[src/rtl/uart_rx_os16.sv]
// 16x oversampling UART receiver (8 data bits, optional parity, 1 stop bit).
// Each bit is decided by a majority vote of samples 7, 8 and 9; framing and parity errors are flagged per frame.
module uart_rx_os16 #(
  parameter int CLK_FREQ   = 50_000_000,
  parameter int BAUD       = 115200,
  parameter int OVERSAMPLE = 16,
  parameter int PARITY     = 0
) (
  input  logic       clk,
  input  logic       rst_n,
  input  logic       rx,
  output logic [7:0] rx_data,
  output logic       valid_rx,
  output logic       stop_error,
  output logic       parity_error,
  output logic       busy
);

  localparam int DIV = CLK_FREQ / (BAUD * OVERSAMPLE);
  localparam int TW  = (DIV > 1) ? $clog2(DIV) : 1;
  localparam logic [TW-1:0] TICK_LAST = TW'(DIV - 1);

  typedef enum logic [2:0] {
    IDLE,
    START,
    DATA,
    PAR_BIT,
    STOP
  } state_t;

  state_t state_reg, state_next;

  logic          rx_meta_reg, rx_s_reg, rx_s_d_reg;
  logic [1:0]    fill_reg;
  logic          armed_reg;
  logic [TW-1:0] tick_cnt_reg;
  logic [3:0]    s_reg;
  logic          s7_reg, s8_reg;
  logic [2:0]    bit_cnt_reg;
  logic [7:0]    shift_reg;
  logic          par_mismatch_reg;
  logic [7:0]    rx_data_reg;
  logic          valid_rx_reg, stop_error_reg, parity_error_reg;

  logic tick, decide, maj, start_det, frame_done;

  assign tick       = (tick_cnt_reg == TICK_LAST);
  assign decide     = tick && (s_reg == 4'd9) && (state_reg != IDLE);
  assign maj        = (s7_reg & s8_reg) | (s7_reg & rx_s_reg) | (s8_reg & rx_s_reg);
  assign start_det  = (state_reg == IDLE) && armed_reg && rx_s_d_reg && !rx_s_reg;
  assign frame_done = (state_reg == STOP) && decide;

  always_ff @(posedge clk or negedge rst_n) begin
    if (!rst_n) begin
      state_reg <= IDLE;
    end else begin
      state_reg <= state_next;
    end
  end

  always_comb begin
    state_next = state_reg;
    case (state_reg)
      IDLE: begin
        if (start_det) state_next = START;
      end
      START: begin
        // A high majority means the falling edge was a glitch.
        if (decide) state_next = maj ? IDLE : DATA;
      end
      DATA: begin
        if (decide && (bit_cnt_reg == 3'd7)) state_next = (PARITY != 0) ? PAR_BIT : STOP;
      end
      PAR_BIT: begin
        if (decide) state_next = STOP;
      end
      STOP: begin
        if (decide) state_next = IDLE;
      end
      default: state_next = IDLE;
    endcase
  end

  // Synchroniser, arming and sample timing.
  always_ff @(posedge clk or negedge rst_n) begin
    if (!rst_n) begin
      rx_meta_reg  <= 1'b1;
      rx_s_reg     <= 1'b1;
      rx_s_d_reg   <= 1'b1;
      fill_reg     <= 2'd0;
      armed_reg    <= 1'b0;
      tick_cnt_reg <= '0;
      s_reg        <= 4'd0;
      s7_reg       <= 1'b1;
      s8_reg       <= 1'b1;
    end else begin
      rx_meta_reg <= rx;
      rx_s_reg    <= rx_meta_reg;
      rx_s_d_reg  <= rx_s_reg;
      if (fill_reg != 2'd2) fill_reg <= fill_reg + 2'd1;
      // Arm only on a high level that really came through the synchroniser, not its reset value.
      if (frame_done && !maj) armed_reg <= 1'b0;
      else if ((fill_reg == 2'd2) && rx_s_reg) armed_reg <= 1'b1;

      if (state_reg == IDLE) tick_cnt_reg <= '0;
      else if (tick) tick_cnt_reg <= '0;
      else tick_cnt_reg <= tick_cnt_reg + TW'(1);

      if (state_reg == IDLE) s_reg <= 4'd0;
      else if (tick) s_reg <= s_reg + 4'd1;

      if (tick && (s_reg == 4'd7)) s7_reg <= rx_s_reg;
      if (tick && (s_reg == 4'd8)) s8_reg <= rx_s_reg;
    end
  end

  // Data capture, parity and output registers.
  always_ff @(posedge clk or negedge rst_n) begin
    if (!rst_n) begin
      bit_cnt_reg      <= 3'd0;
      shift_reg        <= 8'h00;
      par_mismatch_reg <= 1'b0;
      rx_data_reg      <= 8'h00;
      valid_rx_reg     <= 1'b0;
      stop_error_reg   <= 1'b0;
      parity_error_reg <= 1'b0;
    end else begin
      valid_rx_reg <= frame_done;
      if (start_det) begin
        bit_cnt_reg <= 3'd0;
      end else if ((state_reg == DATA) && decide) begin
        shift_reg   <= {maj, shift_reg[7:1]};
        bit_cnt_reg <= bit_cnt_reg + 3'd1;
      end
      if ((state_reg == PAR_BIT) && decide) begin
        if (PARITY == 1) par_mismatch_reg <= ~(^shift_reg ^ maj);
        else             par_mismatch_reg <= ^shift_reg ^ maj;
      end
      if (frame_done) begin
        rx_data_reg      <= shift_reg;
        stop_error_reg   <= ~maj;
        parity_error_reg <= (PARITY != 0) ? par_mismatch_reg : 1'b0;
      end
    end
  end

  assign rx_data      = rx_data_reg;
  assign valid_rx     = valid_rx_reg;
  assign stop_error   = stop_error_reg;
  assign parity_error = parity_error_reg;
  assign busy         = (state_reg != IDLE);

endmodule

[config.mk]
export PLATFORM = asap7
export DESIGN_NAME = uart_rx_os16
export DESIGN_NICKNAME = d
export VERILOG_FILES = /design/src/rtl/uart_rx_os16.sv
export SDC_FILE = /design/constraint.sdc
export NUM_CORES = 1
export LEC_CHECK = 0
export ABC_AREA = 0
export BUFFER_PORTS_ARGS = -buffer_cell BUFx2_ASAP7_75t_R
export CAP_MARGIN = 20
export CORE_UTILIZATION = 41
export CORNER = TC
export DETAILED_ROUTE_END_ITERATION = 8
export SLEW_MARGIN = 40
export SYNTH_ARGS = -nofsm -noshare
export SYNTH_HDL_FRONTEND = slang
export SYNTH_SLANG_ARGS = --single-unit
[constraint.sdc]
# times in ps, capacitances in fF
create_clock -name clk -period 330 [get_ports clk]
set_clock_uncertainty 10 [all_clocks]
set_input_delay 66 -clock clk [delete_from_list [all_inputs] [get_ports clk]]
set_output_delay 66 -clock clk [all_outputs]
set_load 5 [all_outputs]
== Yosys cells after proc, flatten, opt, wreduce, memory -nomap -nowiden ==
Index checks and enable logic that the tools add are counted.
Widths: inputs -> output; s select.
Storage, ports and cells
  flip-flop bits (word level): 41
  input port bits: 3
  output and inout bits: 12
  logic and storage cells: 78
Operators by class
  add/sub/neg operators: 4
  eq/ne operators: 16
  muxes and demuxes: 15
  bitwise gates (word level): 7
  reductions and logical operators: 21
Operators with widths (number)
  $mux 3: 7
  $pmux 3 s5: 1
  $logic_and 1x1->1: 12
  $ne 2x2->1 const B: 6
  $mux 5: 2
  $eq 4x4->1 const B: 2
  $mux 4: 2
  $eq 3x2->1 const B: 2
  $eq 3x3->1 const B: 2
  $reduce_bool 2->1: 3
  $add 5x1->5 const B: 1
  $eq 5x5->1 const B: 1
  $reduce_and 5->1: 1
  $add 4x1->4 const B: 1
  $eq 4x3->1 const B: 1
  $add 3x1->3 const B: 1
  $and 1x1->1: 3
  $eq 3x1->1 const B: 1
  $logic_not 3->1: 1
  $reduce_bool 3->1: 1
  $add 2x1->2 const B: 1
  $eq 2x2->1 const B: 1
  $logic_not 1->1: 2
  $mux 1: 2
  4 further kinds: 6

== Longest topological paths before layout ==
  depth after elaboration: 6
  depth in mapped cells: 6

== Worst setup path before layout ==
No wires, ideal clock.
  path kind: flip-flop to flip-flop
  from: register tick_cnt_reg[1]
  to: register s7_reg
  library setup time: 24.2 ps
  arrival time: 244.4 ps
  data required time: 295.8 ps
  slack: 51.4 ps
  cell stages (with the launch flop): 6
  path buffers: 1
  clock period less this slack: 278.6 ps
  path through: DFFASRHQNx1 OR2x2 OR5x1 BUFx6f OR4x1 AOI21x1
Between the ends
  word-level cells in the longest chain between the ends: 2
RTL lines
  from (decl): line 36  | logic [TW-1:0] tick_cnt_reg;
  from (signal assigned): line 107  | else tick_cnt_reg <= tick_cnt_reg + TW'(1);
  $eq 5x5->1: line 47  | assign tick = (tick_cnt_reg == TICK_LAST);
  $logic_and 1x1->1: line 112  | if (tick && (s_reg == 4'd7)) s7_reg <= rx_s_reg;
  to (signal assigned): line 112
  to (decl): line 38  | logic s7_reg, s8_reg;
Every way passes these cells.
A chain may end at the register's enable or synchronous reset.

== Worst setup path after layout ==
  from: register state_reg[1]
  to: output port busy
Between the ends
  word-level cells in the longest chain between the ends: 1
RTL lines
  from (decl): line 31  | state_t state_reg, state_next;
  from (signal assigned): line 57  | state_reg <= state_next;
  $reduce_bool 3->1: line 151  | assign busy = (state_reg != IDLE);
  to (decl): line 16  | output logic busy
Every way passes these cells.

==> key figures <==
Run status
  • Status: complete, no violations

Yosys
  • Most used DFF post-synth: DFFASRHQNx1
  • Post-synthesis cell type count: 30
  • Top-count cell post-synth: DFFASRHQNx1
  • Post-synth top cells: DFFASRHQNx1, INVx1, OR4x1, OA21x2, AND3x1
  • Mapped Cells: 209
  • Post-Syn Area: 30.9 sq um
  • Yosys top cell by area: DFFASRHQNx1
  • Top-area cell type share of the netlist area: 0.503
  • Async SR Flop Fraction: 1.00
  • Top cells by area, synth: DFFASRHQNx1, OR4x1, OA21x2, INVx1, AND3x1
  • Part of the Yosys area used for sequential elements: 0.503
  • #FFs+latches synth: 41
  • Ys Warns: 1
  • Syn Area/Cell: 0.148 sq um

Drt
  • Drt drc: 0
  • M3 wire len: 263 um
  • Wire per inst: 1.63 um
  • M2 wire length: 222 um
  • Initial drt markers: 59
  • Vias: 2134
  • Routed WL: 540 um
  • Post-route ant nets: 0
  • DR WL M4: 38 um
  • Drt pass-1 iters: 4
  • Max Used Layer: M5
  • Vias/cell: 6.43

Floorplanning
  • Initial Util: 0.427
  • Die W: 10.7 um
  • Die ar.: 114 sq um
  • Core area: 72.3 sq um
  • Io pins: 15
  • Die Ht: 10.7 um
  • Row count: 31

STA
  • Sum Neg Setup Slack: 0 ps
  • Fmax: 3.17 GHz
  • Setup violators final: 0
  • Max-slew headroom: 0.607
  • Max-slew violations: 0
  • Post-route minimum period: 316 ps
  • Final worst path period share: 0.957
  • Fin. Hold Viols: 0
  • RSZ-0062 raised after global routing: false
  • Worst slew pin tran: 126 ps

Finish
  • # fillers: 391
  • Layout area overhead: 16.7%
  • ANT cells: 0
  • Layout cell share with drive strength beyond 1: 0.274
  • Final core utilization: 0.498
  • Design area: 36.0 sq um
  • Finished Layout Cells: 332
  • Final nets: 272

Critical path
  • Reg2reg start: tick_cnt_reg[1]$_DFF_PN0_
  • Worst EP arrival: 240 ps
  • Worst path max stage delay: 67 ps
  • Crit start category: register
  • Slowest CP cell: DFFASRHQNx1
  • Setup CP Type: register to primary output
  • CP Launch Point: state_reg[1]$_DFFE_PN0P_
  • Crit-path cells: AND3x1, INVx1, BUFx3, BUFx2
  • Reg2reg end: rx_data[0]$_DFFE_PN0P_
  • R2R depth: 4
  • Critical Path Sink Type: primary output
  • Req. time, crit path: 254 ps
  • Reg-to-reg slack, setup: 31 ps
  • CP max FO: 12

Clock network
  • CTS tree: done
  • Worst-path clk slew: 39 ps
  • Sink Count: 41
  • Clock latency at the later pin of the worst-skew pair: 56 ps
  • Hold_buf cts: 1
  • Clock Tree Root: BUFx2
  • Total setup buffers inserted after CTS: 0
  • CTS Buf Count: 5
  • CTS Buffer Depth: 2
  • Resize count post-CTS: 0
  • H-Tree Depth: 2

Worst hold path
  • Hold Path Sink: rx_meta_reg$_DFF_PN1_
  • Hold Startpoint: rx
  • Hold Path Stages: 2
  • Hold Crit Class: input port to register

GRT
  • First-pass GRT wire length: 905 um
  • Largest net degree at the start of global routing: 28
  • GRT Util Overall: 0.0626
  • Global route overflow: 0
  • Vias in the first global route: 1959

Placement
  • Placer Congestion: 0.542
  • Post-DP HPWL: 388 um
  • # port buffers: 13
  • DP Cell Count: 323
  • Placed inst area: 35.3 sq um

Power
  • VDD IR-drop max: 2.39 mV
  • Leak: 25.1 nW
  • Final Power: 0.260 mW
  • PwrDens: 7220 nW/um^2

Job
  • Max-cap violations: 0
worst max-delay path, delay by kind of cell (launching register included):
kind / cells / cell delay [ps]
DFF: 1 / 67
buffers and inverters: 3 / 77
and+or+nand+nor: 1 / 38
layout by cell type (no fill, tap or decap), drive strengths merged:
master     count
TIEHI         41
OAI21          2
OR5            4
AND5           8
NOR2           3
OR3            8
MAJ            1
TIELO          1
BUF           29
AO21           4
AND3          15
DFFASRHQN     41
XNOR2          1
OA211          1
OA31           3
INV           41
AO31           2
AOI21          1
OA21          22
AND4           4
NAND2          2
AND2           5
XOR2           3
OR2            3
OR4           24
NOR3           1
cell families after synthesis:
| group | count (synthesis) | synth area share |
|---|---|---|
| xor gates and xnor gates | 4 | 0.0208 |
| adders and majority gates | 1 | 0.00425 |
| other | 2 | 0.00283 |
| DFF | 41 | 0.503 |
| and+or+nand+nor | 77 | 0.251 |
| AOI/OAI and AO/OA | 35 | 0.136 |
| buffers and inverters | 49 | 0.0826 |
layer usage:
metal | up-vias | track usage
M2 | 1187 | 0.150
M5 | 0 | 0.0195
M3 | 119 | 0.118
M7 | - | 0
M6 | 0 | 0
M4 | 17 | 0.0195
M1 | 811 | -
how the worst max path moves through the flow:
stage | cells past startpoint | slack (ps) | to
floorplan | 5 | 51 | s7_reg$_DFFE_PN1P_
global placement | 4 | 46 | rx_data[1]$_DFFE_PN0P_
detailed placement | 5 | 43 | s7_reg$_DFFE_PN1P_
CTS | 4 | 12 | busy
global route | 4 | 2 | busy
finish | 4 | 14 | busy
layout make-up:
cell class,count,area [sq um],area share
Sequential cell,41,15.5,0.431
Inverter,39,1.72,0.0478
Clock buffer,6,0.437,0.0121
Tap cell,62,1.81,0.0502
Clock inverter,2,0.175,0.00486
Multi-Input combinational cell,117,12.7,0.352
Timing Repair Buffer,23,1.81,0.0502
Tie cell,42,1.84,0.0510
power by group:
group	internal (mW)	leakage [nW]	switching (mW)
clock	0.0217	0.614	0.0509
sequential	0.106	6.18	0.0135
combinational	0.0322	18.4	0.0359
metrics by stage:
stage	hold WS [ps]	setup slack, ps
global placement	37.8	46.1
detailed placement	37.6	43.0
finish	10.9	14.1
CTS	8.95	11.9
floorplan	29.3	51.4
global route	5.43	2.09
Note: power is estimated with default switching activity, not from simulation.
